[src/rtl/pong_engine_if.sv]
// Frame-level I/O of the Pong engine: vsync and keys in, sprite coordinates,
// scores and game status out to the renderers.
interface pong_engine_if;
  logic       vsync;
  logic       up0_n, down0_n, up1_n, down1_n, serve_n;
  logic [9:0] pad0_y, pad1_y;
  logic [9:0] ball_x, ball_y;
  logic [3:0] score0, score1;
  logic [1:0] state;
  logic       collision;
  logic       winner;

  modport master (
    output vsync, up0_n, down0_n, up1_n, down1_n, serve_n,
    input  pad0_y, pad1_y, ball_x, ball_y, score0, score1, state, collision, winner
  );

  modport slave (
    input  vsync, up0_n, down0_n, up1_n, down1_n, serve_n,
    output pad0_y, pad1_y, ball_x, ball_y, score0, score1, state, collision, winner
  );
endinterface

[src/rtl/pong_engine.sv]
// Pong game core: paddles, ball, scoring and serve/point/over sequencing,
// all advanced once per frame on the vsync falling edge using coordinate tests.
module pong_engine #(
  parameter int H_RES        = 640,
  parameter int V_RES        = 480,
  parameter int BORDER       = 8,
  parameter int PAD_X0       = 16,
  parameter int PAD_X1       = 616,
  parameter int PAD_W        = 8,
  parameter int PAD_H        = 64,
  parameter int BALL_S       = 8,
  parameter int PAD_SPEED    = 4,
  parameter int BALL_DX      = 2,
  parameter int BALL_DY      = 2,
  parameter int WIN_SCORE    = 7,
  parameter int POINT_FRAMES = 60
) (
  input  logic         clk,
  input  logic         reset,
  pong_engine_if.slave io
);
  localparam int PAD_MAX = V_RES - BORDER - PAD_H;
  localparam int PAD_C   = (V_RES - PAD_H) / 2;
  localparam int BX_C    = (H_RES - BALL_S) / 2;
  localparam int BY_C    = (V_RES - BALL_S) / 2;
  localparam int PCW     = $clog2(POINT_FRAMES + 1);
  localparam logic [3:0] WS = 4'(WIN_SCORE);

  typedef enum logic [1:0] {SERVE = 2'd0, PLAY = 2'd1, POINT = 2'd2, OVER = 2'd3} state_t;
  state_t st, st_nxt;

  logic [4:0]     key_m, key_s;
  logic           vs_q, tick;
  logic           up0, dn0, up1, dn1, serve;
  logic [9:0]     pad0_y, pad1_y, ball_x, ball_y;
  logic [3:0]     score0, score1;
  logic           dir_x, dir_y, serve_dir;  // dir_x 1 = right, dir_y 1 = down
  logic           collision, winner;
  logic [PCW-1:0] pt_cnt;

  int   nx, ny, p0, p1;
  logic hit0, hit1, miss0, miss1, wall_top, wall_bot, pt_done, win_any;

  always_ff @(posedge clk) begin
    vs_q <= io.vsync;
    if (reset) begin
      key_m <= '1;
      key_s <= '1;
    end else begin
      key_m <= {io.serve_n, io.down1_n, io.up1_n, io.down0_n, io.up0_n};
      key_s <= key_m;
    end
  end

  assign {serve, dn1, up1, dn0, up0} = ~key_s;
  assign tick = vs_q & ~io.vsync;

  function automatic logic [9:0] pad_step(input logic [9:0] y, input logic up, input logic dn);
    int v;
    v = int'(y);
    if (up && !dn)      v = (v - PAD_SPEED < BORDER)  ? BORDER  : v - PAD_SPEED;
    else if (dn && !up) v = (v + PAD_SPEED > PAD_MAX) ? PAD_MAX : v + PAD_SPEED;
    return 10'(v);
  endfunction

  // Geometry is evaluated in signed int so a ball near x=0 cannot wrap.
  always_comb begin
    p0       = int'(pad0_y);
    p1       = int'(pad1_y);
    nx       = dir_x ? int'(ball_x) + BALL_DX : int'(ball_x) - BALL_DX;
    ny       = dir_y ? int'(ball_y) + BALL_DY : int'(ball_y) - BALL_DY;
    hit0     = !dir_x && (nx <= PAD_X0 + PAD_W) && (nx + BALL_S > PAD_X0)
               && (ny + BALL_S > p0) && (ny < p0 + PAD_H);
    hit1     =  dir_x && (nx + BALL_S >= PAD_X1) && (nx < PAD_X1 + PAD_W)
               && (ny + BALL_S > p1) && (ny < p1 + PAD_H);
    miss0    = !dir_x && (int'(ball_x) < BALL_DX) && !hit0;
    miss1    =  dir_x && (nx + BALL_S >= H_RES) && !hit1;
    wall_top = (ny <= BORDER);
    wall_bot = (ny + BALL_S >= V_RES - BORDER);
    pt_done  = (pt_cnt == PCW'(POINT_FRAMES - 1));
    win_any  = (score0 == WS) || (score1 == WS);
  end

  always_comb begin
    st_nxt = st;
    if (tick) begin
      case (st)
        SERVE: if (serve) st_nxt = PLAY;
        PLAY:  if (miss0 || miss1) st_nxt = POINT;
        POINT: if (pt_done) st_nxt = win_any ? OVER : SERVE;
        OVER:  if (serve) st_nxt = SERVE;
      endcase
    end
  end

  always_ff @(posedge clk) begin
    if (reset) st <= SERVE;
    else       st <= st_nxt;
  end

  always_ff @(posedge clk) begin
    if (reset) begin
      pad0_y    <= 10'(PAD_C);
      pad1_y    <= 10'(PAD_C);
      ball_x    <= 10'(BX_C);
      ball_y    <= 10'(BY_C);
      score0    <= '0;
      score1    <= '0;
      dir_x     <= 1'b1;
      dir_y     <= 1'b1;
      serve_dir <= 1'b1;
      collision <= 1'b0;
      winner    <= 1'b0;
      pt_cnt    <= '0;
    end else begin
      collision <= 1'b0;
      if (tick) begin
        if (st == SERVE || st == PLAY) begin
          pad0_y <= pad_step(pad0_y, up0, dn0);
          pad1_y <= pad_step(pad1_y, up1, dn1);
        end
        case (st)
          SERVE: if (serve) begin
            dir_x <= serve_dir;
            dir_y <= 1'b1;
          end
          PLAY: if (miss0 || miss1) begin
            if (miss0) begin
              if (score1 != WS) score1 <= score1 + 4'd1;
              serve_dir <= 1'b0;
            end else begin
              if (score0 != WS) score0 <= score0 + 4'd1;
              serve_dir <= 1'b1;
            end
            ball_x <= 10'(BX_C);
            ball_y <= 10'(BY_C);
            pt_cnt <= '0;
          end else begin
            // A paddle hit snaps the ball flush to the paddle face.
            ball_x <= hit0 ? 10'(PAD_X0 + PAD_W) : hit1 ? 10'(PAD_X1 - BALL_S) : 10'(nx);
            if (hit0 || hit1) begin
              dir_x     <= hit0;
              collision <= 1'b1;
            end
            if (wall_top) begin
              ball_y <= 10'(BORDER);
              dir_y  <= 1'b1;
            end else if (wall_bot) begin
              ball_y <= 10'(V_RES - BORDER - BALL_S);
              dir_y  <= 1'b0;
            end else begin
              ball_y <= 10'(ny);
            end
          end
          POINT: begin
            pt_cnt <= pt_cnt + PCW'(1);
            if (pt_done && win_any) winner <= (score1 == WS);
          end
          OVER: if (serve) begin
            score0    <= '0;
            score1    <= '0;
            pad0_y    <= 10'(PAD_C);
            pad1_y    <= 10'(PAD_C);
            serve_dir <= 1'b1;
          end
        endcase
      end
    end
  end

  assign io.pad0_y    = pad0_y;
  assign io.pad1_y    = pad1_y;
  assign io.ball_x    = ball_x;
  assign io.ball_y    = ball_y;
  assign io.score0    = score0;
  assign io.score1    = score1;
  assign io.state     = st;
  assign io.collision = collision;
  assign io.winner    = winner;
endmodule

[src/flat_wrapper.sv]
// flat-port wrapper written by rule: the top's interface ports become plain ports
module pong_engine_flat 
#(
  parameter int H_RES        = 640,
  parameter int V_RES        = 480,
  parameter int BORDER       = 8,
  parameter int PAD_X0       = 16,
  parameter int PAD_X1       = 616,
  parameter int PAD_W        = 8,
  parameter int PAD_H        = 64,
  parameter int BALL_S       = 8,
  parameter int PAD_SPEED    = 4,
  parameter int BALL_DX      = 2,
  parameter int BALL_DY      = 2,
  parameter int WIN_SCORE    = 7,
  parameter int POINT_FRAMES = 60
)
  (clk, reset, io_vsync, io_up0_n, io_down0_n, io_up1_n, io_down1_n, io_serve_n, io_pad0_y, io_pad1_y, io_ball_x, io_ball_y, io_score0, io_score1, io_state, io_collision, io_winner);
  pong_engine_if io_i ();
  input  logic clk;
  input  logic reset;
  input wire logic [$bits(io_i.vsync)-1:0] io_vsync;
  input wire logic [$bits(io_i.up0_n)-1:0] io_up0_n;
  input wire logic [$bits(io_i.down0_n)-1:0] io_down0_n;
  input wire logic [$bits(io_i.up1_n)-1:0] io_up1_n;
  input wire logic [$bits(io_i.down1_n)-1:0] io_down1_n;
  input wire logic [$bits(io_i.serve_n)-1:0] io_serve_n;
  output wire logic [$bits(io_i.pad0_y)-1:0] io_pad0_y;
  output wire logic [$bits(io_i.pad1_y)-1:0] io_pad1_y;
  output wire logic [$bits(io_i.ball_x)-1:0] io_ball_x;
  output wire logic [$bits(io_i.ball_y)-1:0] io_ball_y;
  output wire logic [$bits(io_i.score0)-1:0] io_score0;
  output wire logic [$bits(io_i.score1)-1:0] io_score1;
  output wire logic [$bits(io_i.state)-1:0] io_state;
  output wire logic [$bits(io_i.collision)-1:0] io_collision;
  output wire logic [$bits(io_i.winner)-1:0] io_winner;
  assign io_i.vsync = io_vsync;
  assign io_i.up0_n = io_up0_n;
  assign io_i.down0_n = io_down0_n;
  assign io_i.up1_n = io_up1_n;
  assign io_i.down1_n = io_down1_n;
  assign io_i.serve_n = io_serve_n;
  assign io_pad0_y = io_i.pad0_y;
  assign io_pad1_y = io_i.pad1_y;
  assign io_ball_x = io_i.ball_x;
  assign io_ball_y = io_i.ball_y;
  assign io_score0 = io_i.score0;
  assign io_score1 = io_i.score1;
  assign io_state = io_i.state;
  assign io_collision = io_i.collision;
  assign io_winner = io_i.winner;
  pong_engine #(.H_RES(H_RES), .V_RES(V_RES), .BORDER(BORDER), .PAD_X0(PAD_X0), .PAD_X1(PAD_X1), .PAD_W(PAD_W), .PAD_H(PAD_H), .BALL_S(BALL_S), .PAD_SPEED(PAD_SPEED), .BALL_DX(BALL_DX), .BALL_DY(BALL_DY), .WIN_SCORE(WIN_SCORE), .POINT_FRAMES(POINT_FRAMES)) u_core (.clk(clk), .reset(reset), .io(io_i));
endmodule
[config.mk]
export PLATFORM = ihp-sg13g2
export DESIGN_NAME = pong_engine_flat
export DESIGN_NICKNAME = d
export VERILOG_FILES = /design/src/rtl/pong_engine_if.sv /design/src/rtl/pong_engine.sv /design/src/flat_wrapper.sv
export SDC_FILE = /design/constraint.sdc
export NUM_CORES = 1
export LEC_CHECK = 0
export BUFFER_PORTS_ARGS = -buffer_cell sg13g2_buf_2
export CORE_AREA = 24 24 175 178
export DETAILED_ROUTE_END_ITERATION = 10
export DIE_AREA = 0 0 199 202
export PLACE_DENSITY = 0.83
export SLEW_MARGIN = 20
export SYNTH_ARGS = -nofsm -noshare
export SYNTH_HDL_FRONTEND = slang
export SYNTH_SLANG_ARGS = --single-unit
[constraint.sdc]
create_clock -name clk -period 2.2 [get_ports clk]
set_clock_uncertainty 0.15 [all_clocks]
set_input_delay 0.44 -clock clk [delete_from_list [all_inputs] [get_ports clk]]
set_output_delay 0.44 -clock clk [all_outputs]
set_load 0.01 [all_outputs]
[ihp-sg13g2_excerpts/config.mk]
# From ihp-sg13g2/config.mk (excerpt)
# A value set with ?= is a default, which the design's own settings replace.
export DONT_USE_CELLS += \
sg13g2_lgcp_1 \
sg13g2_sighold \
sg13g2_slgcp_1 \
sg13g2_dfrbp_2
export CORE_MARGIN ?= 17.5
export PLACE_DENSITY ?= 0.65
export MIN_ROUTING_LAYER    ?= Metal2
export MAX_ROUTING_LAYER    ?= Metal5
[ihp-sg13g2_excerpts/tech.lef]
# From ihp-sg13g2/lef/sg13g2_tech.lef (excerpt)
LAYER Metal1
  TYPE ROUTING ;
  DIRECTION HORIZONTAL ;
  PITCH 0.42 ;
  WIDTH 0.16 ;
END Metal1
LAYER Metal2
  TYPE ROUTING ;
  DIRECTION VERTICAL ;
  PITCH 0.48 ;
  WIDTH 0.20 ;
END Metal2
LAYER Metal3
  TYPE ROUTING ;
  DIRECTION HORIZONTAL ;
  PITCH 0.42 ;
  WIDTH 0.20 ;
END Metal3
LAYER Metal4
  TYPE ROUTING ;
  DIRECTION VERTICAL ;
  PITCH 0.48 ;
  WIDTH 0.20 ;
END Metal4
LAYER Metal5
  TYPE ROUTING ;
  DIRECTION HORIZONTAL ;
  PITCH 0.42 ;
  WIDTH 0.20 ;
END Metal5
# From ihp-sg13g2/lef/sg13g2_stdcell.lef (excerpt)
SITE CoreSite
  CLASS CORE ;
  SIZE 0.48 BY 3.78 ;
END CoreSite
[ihp-sg13g2_excerpts/setRC.tcl]
# From ihp-sg13g2/setRC.tcl (excerpt)
# Resistance in kohm and capacitance in pF, per um of wire. Final timing uses extracted values instead.
set_layer_rc -layer Metal2 -resistance 2.53519E-03 -capacitance 1.69121E-04
set_layer_rc -layer Metal3 -resistance 1.54329E-03 -capacitance 1.82832E-04
set_layer_rc -layer Metal4 -resistance 6.31424E-04 -capacitance 1.66454E-04
set_layer_rc -layer Metal5 -resistance 6.84051E-04 -capacitance 8.57431E-05
set_wire_rc -signal -resistance 2.07259E-03 -capacitance 1.73072E-04
set_wire_rc -clock -resistance 2.48603E-03 -capacitance 1.44812E-04
[ihp-sg13g2_excerpts/cells.lib]
/* An excerpt, not the whole library; the values are those that the flow read. Cells: for some kinds
   of gate, the type with the most total area after synthesis of the first run. It also covers part
   of the worst setup path after layout of the first run. Some of that path's arcs have their delay
   table, with only the index points near the path's slews and loads. Where several tables fit an
   arc's edges, the slowest sets its delay; tables that set no delay on this path are left out. The
   other tables are samples, cut to their first index points. Everything else is left out. */
/* ihp-sg13g2/lib/sg13g2_stdcell_typ_1p20V_25C.lib */
library (sg13g2_stdcell_typ_1p20V_25C) {
  delay_model : table_lookup;
  capacitive_load_unit (1,pf);
  leakage_power_unit : "1pW";
  time_unit : "1ns";
  voltage_unit : "1V";
  nom_temperature : 25;
  nom_voltage : 1.2;
  operating_conditions (sg13g2_stdcell_typ_1p20V_25C) {
    process : 1;
    temperature : 25;
    voltage : 1.2;
  }
  power_lut_template (POWER_7x7ds1) {
    variable_1 : input_transition_time;
    variable_2 : total_output_net_capacitance;
  }
  lu_table_template (TIMING_DELAY_7x7ds1) {
    variable_1 : input_net_transition;
    variable_2 : total_output_net_capacitance;
  }
  power_lut_template (passive_POWER_7x1ds1) {
    variable_1 : input_transition_time;
  }
  cell (sg13g2_a21oi_1) {
    area : 9.072;
    cell_leakage_power : 114.477;
    pin (Y) {
      direction : "output";
      function : "!((A1*A2)+B1)";
      max_capacitance : 0.3;
    }
    pin (A1) {
      direction : "input";
      capacitance : 0.00301392;
    }
    pin (A2) {
      direction : "input";
      capacitance : 0.00304949;
    }
    pin (B1) {
      direction : "input";
      capacitance : 0.00287829;
    }
  }
  cell (sg13g2_a221oi_1) {
    area : 14.5152;
    pin (Y) {
      direction : "output";
      function : "!((A1*A2)+(B1*B2)+C1)";
      max_capacitance : 0.3;
      timing () {
        related_pin : "B1";
        timing_sense : negative_unate;
        timing_type : combinational;
        when : "(A1 * !A2 * B2 * !C1)";
        cell_rise (TIMING_DELAY_7x7ds1) {
          index_1 ("0.0186, 0.0966, 0.174");
          index_2 ("0.001, 0.0234");
          values ( \
            "0.0954356, 0.296232", \
            "0.122105, 0.32595", \
            "0.141586, 0.351917" \
          );
        }
      }
    }
    pin (A1) {
      direction : "input";
      capacitance : 0.00296655;
    }
    pin (A2) {
      direction : "input";
      capacitance : 0.00300247;
    }
    pin (B1) {
      direction : "input";
      capacitance : 0.00292453;
    }
    pin (B2) {
      direction : "input";
      capacitance : 0.00302059;
    }
    pin (C1) {
      direction : "input";
      capacitance : 0.0028559;
    }
  }
  cell (sg13g2_buf_2) {
    area : 9.072;
    pin (X) {
      direction : "output";
      function : "A";
      max_capacitance : 0.6;
      timing () {
        related_pin : "A";
        timing_sense : positive_unate;
        timing_type : combinational;
        cell_fall (TIMING_DELAY_7x7ds1) {
          index_1 ("0.0186, 0.0966, 0.174");
          index_2 ("0.001, 0.0468");
          values ( \
            "0.0610477, 0.122568", \
            "0.0973287, 0.160149", \
            "0.121182, 0.185907" \
          );
        }
      }
    }
    pin (A) {
      direction : "input";
      capacitance : 0.00261926;
    }
  }
  cell (sg13g2_dfrbpq_1) {
    area : 48.9888;
    cell_leakage_power : 510.516;
    pin (Q) {
      direction : "output";
      function : "IQ";
      max_capacitance : 0.3;
    }
    pin (CLK) {
      direction : "input";
      capacitance : 0.00276968;
      internal_power () {
        rise_power (passive_POWER_7x1ds1) {
          index_1 ("0.0186, 0.0966, 0.174");
          values ( \
            "0.0110468, 0.0106605, 0.0106869" \
          );
        }
      }
    }
    pin (D) {
      direction : "input";
      capacitance : 0.00141962;
    }
    pin (RESET_B) {
      direction : "input";
      capacitance : 0.00508666;
    }
    ff (IQ,IQN) {
      clear : "RESET_B'";
      clocked_on : "CLK";
      next_state : "D";
    }
  }
  cell (sg13g2_dfrbpq_2) {
    area : 50.8032;
    pin (Q) {
      direction : "output";
      function : "IQ";
      max_capacitance : 0.6;
      timing () {
        related_pin : "CLK";
        timing_sense : non_unate;
        timing_type : rising_edge;
        cell_rise (TIMING_DELAY_7x7ds1) {
          index_1 ("0.0186, 0.0966, 0.174");
          index_2 ("0.001, 0.0468, 0.078");
          values ( \
            "0.167479, 0.239245, 0.282804", \
            "0.205028, 0.276785, 0.320311", \
            "0.230715, 0.302456, 0.345941" \
          );
        }
      }
    }
    pin (CLK) {
      direction : "input";
      capacitance : 0.00277906;
    }
    pin (D) {
      direction : "input";
      capacitance : 0.00142328;
    }
    pin (RESET_B) {
      direction : "input";
      capacitance : 0.00513072;
    }
    ff (IQ,IQN) {
      clear : "RESET_B'";
      clocked_on : "CLK";
      next_state : "D";
    }
  }
  cell (sg13g2_nand2_1) {
    area : 7.2576;
    cell_leakage_power : 81.2456;
    pin (Y) {
      direction : "output";
      function : "!(A*B)";
      max_capacitance : 0.3;
    }
    pin (A) {
      direction : "input";
      capacitance : 0.00288593;
    }
    pin (B) {
      direction : "input";
      capacitance : 0.00297812;
    }
  }
  cell (sg13g2_nand4_1) {
    area : 10.8864;
    pin (Y) {
      direction : "output";
      function : "!(A*B*C*D)";
      max_capacitance : 0.3;
      timing () {
        related_pin : "A";
        timing_sense : negative_unate;
        timing_type : combinational;
        cell_fall (TIMING_DELAY_7x7ds1) {
          index_1 ("0.0186, 0.0966, 0.174");
          index_2 ("0.001, 0.0234");
          values ( \
            "0.0571422, 0.23621", \
            "0.0832838, 0.269501", \
            "0.101703, 0.302745" \
          );
        }
      }
    }
    pin (A) {
      direction : "input";
      capacitance : 0.00287103;
    }
    pin (B) {
      direction : "input";
      capacitance : 0.00301034;
    }
    pin (C) {
      direction : "input";
      capacitance : 0.00302907;
    }
    pin (D) {
      direction : "input";
      capacitance : 0.00299934;
    }
  }
  cell (sg13g2_nor4_2) {
    area : 21.7728;
    pin (Y) {
      direction : "output";
      function : "!(A+B+C+D)";
      max_capacitance : 0.6;
      timing () {
        related_pin : "B";
        timing_sense : negative_unate;
        timing_type : combinational;
        cell_rise (TIMING_DELAY_7x7ds1) {
          index_1 ("0.0186, 0.0966");
          index_2 ("0.001, 0.0468");
          values ( \
            "0.106402, 0.381209", \
            "0.131772, 0.407908" \
          );
        }
      }
    }
    pin (A) {
      direction : "input";
      capacitance : 0.00575888;
    }
    pin (B) {
      direction : "input";
      capacitance : 0.00571716;
    }
    pin (C) {
      direction : "input";
      capacitance : 0.00567206;
    }
    pin (D) {
      direction : "input";
      capacitance : 0.00553397;
    }
  }
  cell (sg13g2_o21ai_1) {
    area : 9.072;
    cell_leakage_power : 126.64;
    pin (Y) {
      direction : "output";
      function : "!((A1+A2)*B1)";
      max_capacitance : 0.3;
      internal_power () {
        related_pin : "B1";
        rise_power (POWER_7x7ds1) {
          index_1 ("0.0186, 0.0966, 0.174");
          index_2 ("0.001, 0.0234, 0.039");
          values ( \
            "0.00172614, 0.00224959, 0.00224182", \
            "0.00156982, 0.00200902, 0.00204874", \
            "0.00172095, 0.00186158, 0.00200056" \
          );
        }
      }
    }
    pin (A1) {
      direction : "input";
      capacitance : 0.00337155;
    }
    pin (A2) {
      direction : "input";
      capacitance : 0.0033406;
    }
    pin (B1) {
      direction : "input";
      capacitance : 0.00320963;
    }
  }
  cell (sg13g2_xnor2_1) {
    area : 14.5152;
    pin (Y) {
      direction : "output";
      function : "!(A^B)";
      max_capacitance : 0.3;
      timing () {
        related_pin : "B";
        timing_sense : non_unate;
        timing_type : combinational;
        cell_rise (TIMING_DELAY_7x7ds1) {
          index_1 ("0.0186, 0.0966, 0.174, 0.3294");
          index_2 ("0.001, 0.0234");
          values ( \
            "0.04714, 0.18021", \
            "0.0754391, 0.216223", \
            "0.0931871, 0.250497", \
            "0.117208, 0.310498" \
          );
        }
      }
    }
    pin (A) {
      direction : "input";
      capacitance : 0.00562179;
    }
    pin (B) {
      direction : "input";
      capacitance : 0.00508831;
    }
  }
}
## After elaboration in Yosys (flattened, before gate mapping)

Cells that the tools add are included.

- Reduce and logical (&&, ||, !) cells: 42
- Multiplexer cells: 52
- Eq/ne operators: 19
- $lt $le $gt $ge: 16
- Add/subtract/negate cells: 15
- Bitwise logic cells: 5

Operators with widths:

| kind | count |
|---|---|
| $mux 10 | 20 |
| $add 32x5->32 const B | 2 |
| $ge 32x11->1 const B | 2 |
| $gt 32x11->1 | 2 |
| $lt 32x32->1 | 2 |
| $mux 32 | 2 |
| $ge 32x10->1 const B | 1 |
| $gt 32x6->1 const B | 1 |
| $le 32x5->1 const B | 1 |
| $le 32x6->1 const B | 1 |
| $lt 32x11->1 const B | 1 |
| $mux 4 | 7 |
| $add 10x2->11 const B | 2 |
| $add 10x3->11 const B | 2 |
| $add 10x7->11 const B | 2 |
| $gt 11x9->1 const B | 2 |
| $lt 11x5->1 const B | 2 |
| $sub 10x2->11 const B | 2 |
| $sub 10x3->11 const B | 2 |
| $logic_and 1x1->1 | 17 |
| $pmux 4 s2 | 2 |
| $reduce_and 5->1 | 3 |
| $ne 2x2->1 const B | 6 |
| $pmux 6 s2 | 1 |
| 27 further kinds | 64 |

- Bits in registers: 72
- Output and inout port bits: 52
- Input port bits: 8
- Logic and storage cells: 165

## Depth between registers and ports, before layout

Gate-level depths: netlist of the first run.

- Depth in word-level cells: 13
- Depth in mapped cells: 14
- Depth with buffers taken out: 10

## Least setup slack after synthesis of the first run

No wires, ideal clock.

- Path type: flip-flop to flip-flop
- Start point: reg u_core.ball_y[1], in the netlist u_core.io.ball_y[1]
- End point: reg u_core.dir_x
- Required time: 1.928 ns
- Buffers on the path: 2
- Arrival: 1.906 ns
- Path slack: 0.022 ns
- Setup time: 0.122 ns
- Stages on the path, launching flop included: 13
- Cells stage by stage: dfrbpq_1 buf_16 nor4_2 a22oi_1 buf_4 xnor2_1 xnor2_1 o21ai_1 a22oi_1 o21ai_1 a21oi_2 a221oi_1 mux2_1

- Cells in the longest elaborated chain, start to end: 11
- Elaborated cells on any way between the ends: 24

Ends and longest elaborated chain:

| item | line | RTL |
|---|---|---|
| from (decl) | pong_engine.sv:35 | `logic [9:0] pad0_y, pad1_y, ball_x, ball_y;` |
| from (signal assigned) | pong_engine.sv:106 | `ball_y <= 10'(BY_C);` |
| from (signal assigned) | pong_engine.sv:136 | `ball_y <= 10'(BY_C);` |
| from (signal assigned) | pong_engine.sv:146 | `ball_y <= 10'(BORDER);` |
| $sub 10x2->11 or $add 10x2->11 (tied branches) | pong_engine.sv:71 | `ny = dir_y ? int'(ball_y) + BALL_DY : int'(ball_y) - BALL_DY;` |
| $mux 32 * | pong_engine.sv:71 |  |
| $add 32x5->32 | pong_engine.sv:73, pong_engine.sv:75 |  |
| $gt 32x11->1, on equally long branches | pong_engine.sv:73, pong_engine.sv:75 |  |
| $logic_and 1x1->1, on equally long branches (2 in series) | pong_engine.sv:73, pong_engine.sv:75 |  |
| $logic_not 1->1, on equally long branches | pong_engine.sv:76, pong_engine.sv:77 |  |
| $logic_and 1x1->1, on equally long branches | pong_engine.sv:76, pong_engine.sv:77 |  |
| $logic_or 1x1->1 | pong_engine.sv:127 | `PLAY: if (miss0 \|\| miss1) begin` |
| $ne 2x2->1 (no line) | - |  |
| $reduce_and 5->1 (no line) | - |  |
| to (signal assigned) | pong_engine.sv:124 | `dir_x <= serve_dir;` |
| to (signal assigned) | pong_engine.sv:142 | `dir_x <= hit0;` |
| to (decl) | pong_engine.sv:37 | `logic dir_x, dir_y, serve_dir;` |

Mark *: on every way between the ends. The rest lies on a longest branch, timed or not. The select of a mux whose other input is x is not followed.
A chain may end at the register's enable or synchronous reset.

## Worst setup path in the final report of the first run

- Start point: reg u_core.ball_y[2], in the netlist u_core.io.ball_y[2]
- End point: reg u_core.ball_x[3], in the netlist u_core.io.ball_x[3]

- Cells in the longest elaborated chain, start to end: 10
- Elaborated cells on any way between the ends: 20

Ends and longest elaborated chain:

| item | line | RTL |
|---|---|---|
| $sub 10x2->11 or $add 10x2->11 (tied branches) | pong_engine.sv:71 |  |
| $mux 32 * | pong_engine.sv:71 |  |
| $add 32x5->32 | pong_engine.sv:73, pong_engine.sv:75 |  |
| $gt 32x11->1, on equally long branches | pong_engine.sv:73, pong_engine.sv:75 |  |
| $logic_and 1x1->1, on equally long branches (2 in series) | pong_engine.sv:73, pong_engine.sv:75 |  |
| $logic_not 1->1, on equally long branches | pong_engine.sv:76, pong_engine.sv:77 |  |
| $logic_and 1x1->1, on equally long branches | pong_engine.sv:76, pong_engine.sv:77 |  |
| $logic_or 1x1->1 | pong_engine.sv:127 |  |
| $mux 10 * | pong_engine.sv:127 |  |
| to (signal assigned) | pong_engine.sv:105 | `ball_x <= 10'(BX_C);` |
| to (signal assigned) | pong_engine.sv:135 | `ball_x <= 10'(BX_C);` |
| to (signal assigned) | pong_engine.sv:140 | `ball_x <= hit0 ? 10'(PAD_X0 + PAD_W) : hit1 ? 10'(PAD_X1 - BALL_S) : 10'(nx);` |
| to (decl) | pong_engine.sv:35 |  |

Mark *: on every way between the ends. The rest lies on a longest branch, timed or not.

## The excerpt's cells in the synthesized netlist of the first run

Instances and area:

| cell | count | area (µm²) |
|---|---|---|
| dfrbpq_1 | 69 | 3380.2 |
| o21ai_1 | 115 | 1043.3 |
| a21oi_1 | 107 | 970.7 |
| nand2_1 | 93 | 675.0 |
| a221oi_1 | 28 | 406.4 |
| xnor2_1 | 17 | 246.8 |
| nand4_1 | 21 | 228.6 |
| buf_2 | 14 | 127.0 |
| nor4_2 | 1 | 21.8 |
| types not in the excerpt (27) | 515 | 4745.5 |
| total | 980 | 11845.2 |

## Worst setup path after layout of the first run, arc by arc

Loads are pin plus wire capacitance. Wire resistance can move a delay away from a plain table lookup.

- Path type: flip-flop to flip-flop
- Clock arrival at the launching flip-flop: 0.2971 ns

Arc by arc:

| cell | pins | transitions | input wire delay (ns) | input slew (ns) | load capacitance (pF) | arc delay (ns) | arrival at the output (ns) |
|---|---|---|---|---|---|---|---|
| dfrbpq_2 | CLK -> Q | rise -> rise | 0.0000 | 0.0290 | 0.0427 | 0.2373 | 0.5344 |
| nand4_1 | A -> Y | rise -> fall | 0.0006 | 0.0965 | 0.0117 | 0.1718 | 0.7069 |
| buf_2 | A -> X | fall -> fall | 0.0002 | 0.1632 | 0.0185 | 0.1424 | 0.8495 |
| nor2_2 | B -> Y | fall -> rise | 0.0002 | 0.0443 | 0.0307 | 0.1316 | 0.9813 |
| xnor2_1 | B -> Y | rise -> rise | 0.0008 | 0.1452 | 0.0123 | 0.1628 | 1.1448 |
| o21ai_1 | A1 -> Y | rise -> fall | 0.0002 | 0.1408 | 0.0098 | 0.1264 | 1.2714 |
| nor4_2 | B -> Y | fall -> rise | 0.0002 | 0.0852 | 0.0069 | 0.1633 | 1.4349 |
| nand4_1 | B -> Y | rise -> fall | 0.0001 | 0.1197 | 0.0096 | 0.1743 | 1.6093 |
| a221oi_1 | A2 -> Y | fall -> rise | 0.0002 | 0.1429 | 0.0046 | 0.1933 | 1.8028 |
| o21ai_1 | B1 -> Y | rise -> fall | 0.0000 | 0.1279 | 0.0107 | 0.1090 | 1.9118 |
| buf_2 | A -> X | fall -> fall | 0.0001 | 0.0883 | 0.0224 | 0.1227 | 2.0347 |
| a221oi_1 | B1 -> Y | fall -> rise | 0.0002 | 0.0474 | 0.0065 | 0.1548 | 2.1897 |
| o21ai_1 | B1 -> Y | rise -> fall | 0.0001 | 0.1471 | 0.0036 | 0.0734 | 2.2632 |

- Arrival: 2.2632 ns
- Required time: 2.2206 ns
- Path slack: -0.0426 ns

==> results of run 1 <==
worst paths after layout:
check / start / end / slack [ns] / cells past startpoint
worst max-delay path: u_core.io.ball_y[2]$_SDFFE_PP1P_ / u_core.io.ball_x[3]$_SDFFE_PP1P_ / -0.04 / 12
worst min-delay path: io_vsync / u_core.vs_q$_DFF_P_ / 0.09 / 1
worst max register to register: u_core.io.ball_y[2]$_SDFFE_PP1P_ / u_core.io.ball_x[3]$_SDFFE_PP1P_ / -0.04 / 12
worst min register to register: u_core.key_m[1]$_SDFF_PP1_ / u_core.key_s[1]$_SDFF_PP1_ / 0.13 / 1
logic make-up after synthesis:
family | after synthesis
flip-flops | 69
AND/OR/NAND/NOR | 426
buffers and inverters | 154
XOR/XNOR | 22
AO/OA/AOI/OAI | 299
multiplexers | 8
other | 2
stage by stage:
step	setup TNS, ns	area (µm²)	hold WS [ns]	total power (W)
detailed placement	-0.838	13200	0.120	0.00186
finish	-0.103	14600	0.0934	0.00345
global route	-2.17	14600	0.0647	0.00353
CTS	0	14100	0.0717	0.00345
floorplan	0	12400	0.116	0.00181
global placement	-0.00987	13200	0.119	0.00186
routing by layer:
metal / vias up / part of all wire, % / global-route usage, %
Metal4: 13 / 9.0 / 0.682
Metal1: 3899 / - / -
Metal5: - / 0.27 / 0
Metal2: 3565 / 47 / 24.0
Metal3: 506 / 44 / 15.9
power breakdown:
group          switching, W  total, W  internal (W)
combinational      0.000129  0.000193     0.0000642
sequential        0.0000149   0.00167       0.00166
clock              0.000480   0.00158       0.00110
total              0.000623   0.00345       0.00282
final cells by class:
class / instances / area, µm²
Clock inverter: 11 / 59.9
Multi-Input combinational cell: 755 / 7440
Tie cell: 72 / 523
Clock buffer: 17 / 749
Timing Repair Buffer: 257 / 2140
Fill cell: 1224 / 8220
Inverter: 46 / 252
Sequential cell: 69 / 3400
layout by cell type, fill, tap and decap left out, types with 2 or more instances in the layout:
master,n
and3_1,12
inv_1,56
xnor2_1,17
nand2_2,4
o21ai_1,115
and4_2,2
tiehi,69
tielo,3
buf_8,8
a22oi_1,26
nor4_1,13
dfrbpq_2,12
nor2_1,84
a21oi_1,95
mux2_1,8
and2_1,29
nand4_1,21
or2_1,23
and4_1,3
nor4_2,3
nor3_1,35
buf_1,162
dfrbpq_1,57
nand3b_1,5
nor2_2,6
a21oi_2,15
xor2_1,5
nor2b_1,7
a21o_1,19
or4_1,5
buf_2,87
or3_1,14
nand2_1,89
nand2b_1,16
buf_16,16
a221oi_1,28
nand3_1,45
nor3_2,9
worst reg2reg max path, delay by kind of cell, from the launching register on:
family / cells / stage delay (ns)
DFF: 1 / 0.24
xor gates and xnor gates: 1 / 0.16
buffers and inverters: 2 / 0.26
and+or+nand+nor: 4 / 0.63
AOI/OAI and AO/OA: 5 / 0.66
timing repair:
item,4_1_cts,5_1_grt
endpoints found under the setup margin,26,29
setup buffers,11,28
pin swaps,11,42
resized for setup,12,58
hold endpoints to repair,0,0
flip-flops by register name, summed over array words and instances, names as in the netlist:
name and cells:
u_core.io.pad0_y 10, u_core.io.pad1_y 10, u_core.io.ball_x 9, u_core.io.ball_y 8, u_core.pt_cnt 6, u_core.key_m 5
u_core.key_s 5, u_core.io.score0 4, u_core.io.score1 4, u_core.io.state 2, u_core.dir_x 1, u_core.dir_y 1
u_core.io.collision 1, u_core.io.winner 1, u_core.serve_dir 1, u_core.vs_q 1
==> summary.md, run 1 <==
| Metric | Value |
|---|---|
| Syn avg cell area | `12.1 µm²` |
| Proportion of synthesized area in mux cells | `around 1.2%` |
| Worst EP arrival | `2.26 ns` |
| Maximum root-to-sink buffer count | `2` |
| Final setup violation count | `3` |
| Measured slew at the worst slew-check pin | `0.357 ns` |
| Slowest-stage cell, CP | `dfrbpq_2` |
| Final WS setup | `-0.0426 ns` |
| Die width | `between 150 and 200 µm` |
| Crit-path max FO | `6` |
| Failing checks | `fanout limit, setup timing` |
| DRT Pass-1 Iters | `5` |
| Power per cell area | `237 nW/µm²` |
| Antenna fix cells | `0` |
| Die area | `40,200 µm²` |
| Mapped Area | `11,800 µm²` |
| Post-synthesis simple-gate area fraction | `32.0%` |
| Critical path class | `reg2reg` |
| Worst Path Required | `2.22 ns` |
| Compound-cell area share of the yosys netlist | `25.3%` |
| Status | `finished with violations` |
| List of most frequent post-synthesis cells | `115 x o21ai_1, 107 x a21oi_1, 93 x nand2_1` |
| H-tree depth reported by CTS | `4` |
| Max capacitance violation total | `0` |
| Top_reg_cell synth | `dfrbpq_1` |
| Total leakage power | `589 nW` |
| Yosys cell types | `36` |
| CTS root buf | `buf_8` |
| CP dominant cell by count | `o21ai_1` |
| Starting Density | `52.0%` |
| XOR/XNOR Fraction of Synth Area | `2.70%` |
| Die H | `between 200 and 250 µm` |
| Cts bufs inserted | `17` |
| Pre-CTS setup slack | `-0.0822 ns` |
| Cells along the critical path | `nand4_1 > buf_2 > nor2_2 > xnor2_1 > o21ai_1 > nor4_2 > nand4_1 > a221oi_1 > o21ai_1 > buf_2 > a221oi_1 > o21ai_1` |
| Final wirelength | `30,800 µm` |
| Final hold vios | `0` |
| ANT nets after route | `0` |
| DRC viols | `0` |
| Clock Pin Slew Worst Setup and Hold Paths | `0.03 ns` |
| Max-slew headroom | `85.8%` |
| Synth top area share | `about 29%` |
| Seq/Total Area, Yosys | `28.5%` |
| Area contributors post-synth | `dfrbpq_1 29%, o21ai_1 8.8%, a21oi_1 8.2%, nand2_1 5.7%, nor2_1 5.5%` |
| HP Class | `in2reg` |
| Layout area overhead | `23.0%` |
| Synth Warn # | `1` |
| PortBufs | `56` |
| Vias in the first global route | `7,518` |
| Pins Over Slew Limit | `0` |
| Post-Synthesis Cells | `980` |
| Cell Count, Final, Fillers Out | `1,227` |
| Unrepaired setup endpoints after global routing | `yes` |
| Startpoint Class | `flip-flop` |
| Crit end category | `flip-flop` |
| DR iter-0 viols | `828` |
| Grt ovf | `0` |
| Top cell type by total area after synthesis | `dfrbpq_1` |
| IO Pins | `60` |
| Fmax | `446 MHz` |
| GRT Total Usage | `under 10%` |
| Wire length on Metal2 | `14,500 µm` |
| Max-fanout violation count | `1` |
| CORE AREA | `22,800 µm²` |
| Placed cell count | `between 1,000 and 1,500` |
| Most numerous cell in the Yosys netlist | `o21ai_1` |
| NumNets Final | `~1,200` |
| WP buf/inv | `2` |
| WL Metal4 | `2760 µm` |
| Later-pin clock latency in the skew report | `0.30 ns` |
| Row cnt | `40` |
| Gp weighted congestion | `approximately 0.56` |
| Largest family of logic cells by synthesized area | `simple AND/OR/NAND/NOR gates` |
| CTS Hold Bufs | `0` |
| Avg Vias per Cell | `6.51` |
| Fin util | `around 64%` |
| First-pass GRT wire length | `around 48,000 µm` |
| Number of synthesized register bits | `69` |
| Avg WL per Cell | `25.1 µm` |
| Tap Count | `0` |
| Initial antenna violation count | `0` |
| Maximum vdd drop | `approximately 9.7 mV` |
| Vias | `7,983` |
| CP peak stage delay | `0.24 ns` |
| Tmin final | `2.24 ns` |
| Crit path max-delay family | `compound AO/OA/AOI/OAI gates` |
| Post-detail-place hpwl | `approximately 23,000 µm` |
| Part of the cycle the worst path needs | `102%` |
| CTS sink count | `69` |
| CTS tree | `done` |
| Largest net degree at the start of global routing | `17` |
| Share of layout cells above drive strength 1 | `a little over an eighth` |
| Metal3 WL | `13,400 µm` |
(Power assumes the default switching activity.)
==> run 2, diff against run 1 <==
--- a/config.mk
+++ b/config.mk
@@ -7,8 +7,8 @@
 export LEC_CHECK = 0
 export BUFFER_PORTS_ARGS = -buffer_cell sg13g2_buf_2
-export CORE_AREA = 24 24 175 178
+export CORE_AREA = 24 24 179 182
 export DETAILED_ROUTE_END_ITERATION = 10
-export DIE_AREA = 0 0 199 202
-export PLACE_DENSITY = 0.83
+export DIE_AREA = 0 0 203 206
+export PLACE_DENSITY = 0.8
 export SLEW_MARGIN = 20
 export SYNTH_ARGS = -nofsm -noshare
==> constraint.sdc (replaced) <==
create_clock -name clk -period 2.2 [get_ports clk]
set_clock_uncertainty 0.15 [all_clocks]
set_input_delay 0.33 -clock clk [delete_from_list [all_inputs] [get_ports clk]]
set_output_delay 0.33 -clock clk [all_outputs]
set_load 0.01 [all_outputs]
==> run 2 against run 1 <==
  * The flow still finishes with violations (fanout limit, setup timing)
  * Register-to-register slack is essentially flat
  * Worst setup slack gained 0.012 ns
  * Critical path type unchanged
  * Largest power group unchanged
  * Core utilization shrank 3.8 points
  * Largest cell class unchanged
  * Sequential share of layout area grew 0.22 points
  * Sequential cell count is the same
  * Clock power is essentially flat
  * Total power shrank 0.14%
  * Final area shrank 1.1%
  * Count of clock-buffer cells in the layout is the same
  * Maximum frequency grew 0.54%
==> summary.md, run 2 (synthesis results as in run 1) <==
| Metric | Value |
|---|---|
| CTS root buf | `buf_8` |
| Tmin final | `2.23 ns` |
| Wire length on Metal2 | `14,100 µm` |
| DRT Pass-1 Iters | `5` |
| Most frequent cells in the layout | `153 x buf_1, 115 x o21ai_1, 100 x a21oi_1` |
| Placed cell count | `1,162` |
| Reg2Reg Setup Slack | `-0.03 ns` |
| Final wirelength | `29,800 µm` |
| Tap Count | `0` |
| DR top layer | `Metal5` |
| Power per cell area | `239 nW/µm²` |
| Crit. Startpoint | `u_core.io.ball_y[2]$_SDFFE_PP1P_` |
| DR iter-0 viols | `616` |
| Storage element area | `3400 µm²` |
| Max-slew headroom | `between 80% and 90%` |
| Maximum vdd drop | `just under 9 mV` |
| Antenna fix cells | `0` |
| Metal3 WL | `13,300 µm` |
| Unrepaired setup endpoints after global routing | `yes` |
| Post-detail-place hpwl | `23,000 µm` |
| R2r endpoint | `u_core.dir_x$_SDFFE_PP1P_` |
| WL Metal4 | `~2300 µm` |
| Critical path class | `reg2reg` |
| NumNets Final | `1,215` |
| First-pass GRT wire length | `between 40,000 and 50,000 µm` |
| Die area | `between 40,000 and 50,000 µm²` |
| Die width | `203 µm` |
| Filler instances | `around 1,400` |
| Largest registers | `u_core.io.pad0_y: 10 flops, u_core.io.pad1_y: 10 flops, u_core.io.ball_x: 9 flops` |
| Final hold vios | `0` |
| CORE AREA | `about 24,000 µm²` |
| PortBufs | `56` |
| H-tree depth reported by CTS | `4` |
| Avg WL per Cell | `24.5 µm` |
| Later-pin clock latency in the skew report | `0.30 ns` |
| Status | `finished with violations` |
| Failing checks | `fanout limit, setup timing` |
| Startpoint Class | `flip-flop` |
| Fmax | `448 MHz` |
| Total leakage power | `660 nW` |
| Max capacitance violation total | `0` |
| Final WS setup | `-0.0306 ns` |
| Crit path to | `u_core.dir_x$_SDFFE_PP1P_` |
| IO Pins | `60` |
| Multi-input logic area | `7380 µm²` |
| Layout area overhead | `21.7%` |
| Part of the cycle the worst path needs | `101%` |
| Row cnt | `between 40 and 50` |
| Crit-path max FO | `8` |
| HP Class | `in2reg` |
| CTS tree | `done` |
| Worst Path Required | `2.23 ns` |
| Vias in the first global route | `7,292` |
| Die H | `206 µm` |
| GRT Total Usage | `9.15%` |
| DRC viols | `0` |
| Starting Density | `49.5%` |
| Hold WS | `~0.046 ns` |
| ANT nets after route | `0` |
| Cell Count, Final, Fillers Out | `1,216` |
| Largest net degree at the start of global routing | `17` |
| Commonest non-fill, non-tap cell in the layout | `buf_1` |
| Final Total Pwr | `0.00344 W` |
| Grt ovf | `0` |
| Worst EP arrival | `2.26 ns` |
| Crit end category | `flip-flop` |
| Gp weighted congestion | `0.542` |
| Pins Over Slew Limit | `0` |
| Final setup violation count | `1` |
| Measured slew at the worst slew-check pin | `0.356 ns` |
| Maximum root-to-sink buffer count | `2` |
| Clock Pin Slew Worst Setup and Hold Paths | `approximately 0.03 ns` |
| Reg2reg path depth | `11` |
| Max-fanout violation count | `1` |
| Avg Vias per Cell | `6.41` |
| Initial antenna violation count | `0` |
| Launch point of the worst reg-to-reg path | `u_core.io.ball_y[2]$_SDFFE_PP1P_` |
| Cts bufs inserted | `17` |
| Share of layout cells above drive strength 1 | `about an eighth` |
| Vias | `7,797` |
| CTS sink count | `between 60 and 70` |
run 2: cell types whose count changed in the layout (fill, tap and decap cells not counted), moves of 2 or more:
cell / before / now
nor2_1: 84 / 89
buf_2: 87 / 85
dfrbpq_1: 57 / 59
dfrbpq_2: 12 / 10
a21oi_2: 15 / 10
nor2_2: 6 / 1
a21oi_1: 95 / 100
buf_1: 162 / 153
run 2: cell type report:
type	instances	area share (%)
Inverter	46	1.74
Sequential cell	69	23.6
Multi-Input combinational cell	755	51.2
Tie cell	72	3.62
Clock inverter	11	0.415
Timing Repair Buffer	246	14.2
Clock buffer	17	5.20
run 2: repair_timing:
item / CTS / global route
hold endpoints to repair: 1 / 0
setup buffers: 1 / 24
pin swaps: 6 / 41
hold buffers: 1 / 0
resized for setup: 11 / 51
endpoints found under the setup margin: 9 / 31
run 2: worst min path at each step:
stage | start | end | slack (ns) | depth (start not counted)
floorplan | u_core.key_m[0]$_SDFF_PP1_ | u_core.key_s[0]$_SDFF_PP1_ | 0.12 | 1
global placement | u_core.key_m[3]$_SDFF_PP1_ | u_core.key_s[3]$_SDFF_PP1_ | 0.12 | 1
finish | io_serve_n | u_core.key_m[4]$_SDFF_PP1_ | 0.05 | 2
global route | io_up1_n | u_core.key_m[2]$_SDFF_PP1_ | 0.02 | 2
CTS | io_up1_n | u_core.key_m[2]$_SDFF_PP1_ | 0.02 | 2
detailed placement | u_core.key_m[2]$_SDFF_PP1_ | u_core.key_s[2]$_SDFF_PP1_ | 0.12 | 1
run 2: per-layer routing:
metal   track usage, %  vias to the layer above
Metal5               0                        -
Metal3            14.7                      398
Metal1               -                     3885
Metal2            22.6                     3502
Metal4           0.181                       12
run 2: worst max-delay path: stages, from the launching register on:
cell and delay (ns):
dfrbpq_2 0.25, and4_2 0.24, a22oi_1 0.10, xnor2_1 0.19, buf_2 0.14, o21ai_1 0.13
a221oi_1 0.11, or3_1 0.18, a221oi_1 0.15, a21oi_2 0.10, a221oi_1 0.18, mux2_1 0.19
run 2: power breakdown:
group | switching (W) | internal, W
Combinational | 0.000126 | 0.0000643
Clock | 0.000477 | 0.00110
Sequential | 0.0000159 | 0.00166
Total | 0.000618 | 0.00282
run 2: stage by stage:
stage	setup slack, ns	TNS [ns]	utilization (%)	area [µm²]
floorplan	0.0223	0	-	12400
finish	-0.0306	-0.0306	60.2	14400
global placement	0.0231	0	54.9	13100
CTS	-0.0178	-0.0178	58.5	14000
global route	-0.156	-0.936	60.2	14400
detailed placement	-0.0466	-0.0578	54.9	13100
==> run 3, diff against run 2 <==
CELL_PAD_IN_SITES_DETAIL_PLACEMENT = 0   (was default)
CELL_PAD_IN_SITES_GLOBAL_PLACEMENT = 1   (was default)
CORE_AREA = 24 24 191 194   (was 24 24 179 182)
DIE_AREA = 0 0 215 218   (was 0 0 203 206)
PLACE_DENSITY = 0.88   (was 0.8)
SETUP_SLACK_MARGIN = 0.2   (was default)
==> run 3 against run 2 <==
  * The run still ends with fanout limit, setup timing unresolved
  * Global-route usage shrank 0.28 points
  * Hold slack worse by 0.0046 ns
  * Total power increased by 1.1%
  * Sequential cell count stayed put
  * Count of clock-buffer cells in the layout did not move
  * Critical path depth rose by 1
  * Register-to-register slack got worse by 0.03 ns
  * Worst setup slack got worse by 0.032 ns
  * Final area is 6.1% higher
  * Critical path type unchanged
  * Largest cell class unchanged
  * Highest routed layer unchanged
==> summary.md, run 3 (synthesis results as in run 1) <==
| Metric | Value |
|---|---|
| Status | `finished with violations` |
| Failing checks | `fanout limit, setup timing` |
| Largest net degree at the start of global routing | `17` |
| Max-fanout violation count | `1` |
| Storage element area | `3400 µm²` |
| Startpoint Class | `flip-flop` |
| Tap Count | `0` |
| CTS tree | `done` |
| Final WS setup | `-0.0622 ns` |
| Share of layout cells above drive strength 1 | `15.9%` |
| Grt ovf | `0` |
| Pre-CTS setup slack | `-0.140 ns` |
| GRT Total Usage | `under 10%` |
| Wire length on Metal2 | `15,500 µm` |
| Launch point of the worst reg-to-reg path | `u_core.dir_y$_SDFFE_PP1P_` |
| Hold-critical path depth | `2` |
| Starting Density | `between 40% and 50%` |
| CTS root buf | `buf_8` |
| Row cnt | `44` |
| Crit end category | `flip-flop` |
| Worst Path Required | `2.23 ns` |
| Maximum vdd drop | `about 7.7 mV` |
| Post-detail-place hpwl | `between 20,000 and 25,000 µm` |
| Avg WL per Cell | `around 24 µm` |
| Critical path class | `reg2reg` |
| Final setup violation count | `6` |
| Metal3 WL | `~14,000 µm` |
| Fmax | `442 MHz` |
| DRC viols | `0` |
| Vias | `8,023` |
| Layout area overhead | `29.1%` |
| Cell Count, Final, Fillers Out | `between 1,000 and 1,500` |
| Avg Vias per Cell | `6.24` |
| Part of the cycle the worst path needs | `103%` |
| Total leakage power | `between 800 and 900 nW` |
| Tmin final | `between 2 and 2.5 ns` |
| Worst EP arrival | `2.30 ns` |
| Later-pin clock latency in the skew report | `0.31 ns` |
| Hold Crit Endpoint | `u_core.key_m[3]$_SDFF_PP1_` |
| Maximum root-to-sink buffer count | `2` |
| ANT nets after route | `0` |
| Placed cell count | `1,201` |
| Max capacitance violation total | `0` |
| Clock Pin Slew Worst Setup and Hold Paths | `0.03 ns` |
| Gp weighted congestion | `approximately 0.49` |
| Cts bufs inserted | `17` |
| R2r endpoint | `u_core.dir_x$_SDFFE_PP1P_` |
| Setup tns final | `-0.156 ns` |
| Max-slew headroom | `a little over four fifths` |
| Unrepaired setup endpoints after global routing | `yes` |
| Largest registers | `u_core.io.pad0_y: 10 flops, u_core.io.pad1_y: 10 flops, u_core.io.ball_x: 9 flops` |
| Die width | `215 µm` |
| IO Pins | `60` |
| DRT Pass-1 Iters | `5` |
| WL Metal4 | `1680 µm` |
| Hold Crit Start | `io_down1_n` |
| NumNets Final | `1,285` |
| Commonest non-fill, non-tap cell in the layout | `buf_1` |
| H-tree depth reported by CTS | `4` |
| Measured slew at the worst slew-check pin | `0.402 ns` |
| Initial antenna violation count | `0` |
| Crit-path max FO | `7` |
| DR iter-0 viols | `530` |
| Pins Over Slew Limit | `0` |
| Final hold vios | `0` |
| PortBufs | `56` |
| First-pass GRT wire length | `roughly 50,000 µm` |
| Filler instances | `1,649` |
| Final wirelength | `31,300 µm` |
| Antenna fix cells | `0` |
| CORE AREA | `27,700 µm²` |
| Multi-input logic area | `7510 µm²` |
| Die H | `218 µm` |
| Power per cell area | `228 nW/µm²` |
| Vias in the first global route | `roughly 7,700` |
| Crit. Startpoint | `u_core.dir_y$_SDFFE_PP1P_` |
| HP Class | `in2reg` |
| Most frequent cells in the layout | `189 x buf_1, 115 x o21ai_1, 105 x buf_2` |
| CTS sink count | `69` |
| Die area | `46,900 µm²` |
| Reg2Reg Setup Slack | `-0.06 ns` |
| Fin util | `55.2%` |
| Reg2reg path depth | `12` |
run 3: cell count changes in the layout (fill, tap and decap cells not counted), sizes merged:
cell,before,now
buf,262,328
dlygate4sd3,1,5
run 3: routing by layer:
| metal | share of wire [%] | vias to the layer above | track usage [%] |
|---|---|---|---|
| Metal5 | 0.12 | - | 0 |
| Metal2 | 50 | 3638 | 21.5 |
| Metal1 | - | 4023 | - |
| Metal3 | 45 | 354 | 14.4 |
| Metal4 | 5.4 | 8 | 0.196 |
run 3: area by class of cell:
cell class / instances / area share (%)
sequential: 69 / 22.2
clock buffer: 17 / 4.90
clock inverter: 11 / 0.392
timing repair buffer: 316 / 18.3
multi-input combinational: 755 / 49.1
inverter: 46 / 1.65
tie: 72 / 3.42
run 3: metrics by stage:
| stage | area [µm²] | power [W] | hold slack [ns] |
|---|---|---|---|
| 4_1_cts | 14900 | 0.00348 | 0.0183 |
| 6_report | 15300 | 0.00348 | 0.0412 |
| 3_5_place_dp | 13500 | 0.00187 | 0.120 |
| 2_1_floorplan | 12400 | 0.00181 | 0.116 |
| 3_3_place_gp | 13500 | 0.00186 | 0.117 |
| 5_1_grt | 15300 | 0.00359 | 0.0143 |
run 3: timing repair:
item                                    CTS  global route
endpoints found under the setup margin   31            40
gates resized for setup                  70            34
pin swaps                                45            51
cloned                                    0             0
hold buffers                              1             4
hold endpoints to repair                  1             4
setup buffers                            33            19
run 3: worst max-delay path by stage:
stage,endpoint,slack [ns],depth (start not counted)
after floorplan,u_core.dir_x$_SDFFE_PP1P_,0.06,12
after global placement,u_core.dir_x$_SDFFE_PP1P_,-0.09,12
after detailed placement,u_core.dir_x$_SDFFE_PP1P_,-0.14,12
after CTS,u_core.dir_x$_SDFFE_PP1P_,0.02,12
after global routing,u_core.dir_x$_SDFFE_PP1P_,-0.18,12
final,u_core.dir_x$_SDFFE_PP1P_,-0.06,12
run 3: power by group:
| group | internal, W | switching, W | total [W] |
|---|---|---|---|
| clock network | 0.00110 | 0.000495 | 0.00160 |
| registers | 0.00166 | 0.0000164 | 0.00167 |
| logic | 0.0000752 | 0.000131 | 0.000207 |
run 3: worst max-delay path, stage by stage, from the launching register on:
cell and delay, ns:
dfrbpq_2 0.24, buf_1 0.11, and4_2 0.22, a22oi_1 0.10
buf_2 0.12, nand3_1 0.05, o21ai_1 0.08, nor4_2 0.16
nand4_1 0.21, a221oi_1 0.20, o21ai_1 0.12, a221oi_1 0.20
mux2_1 0.20
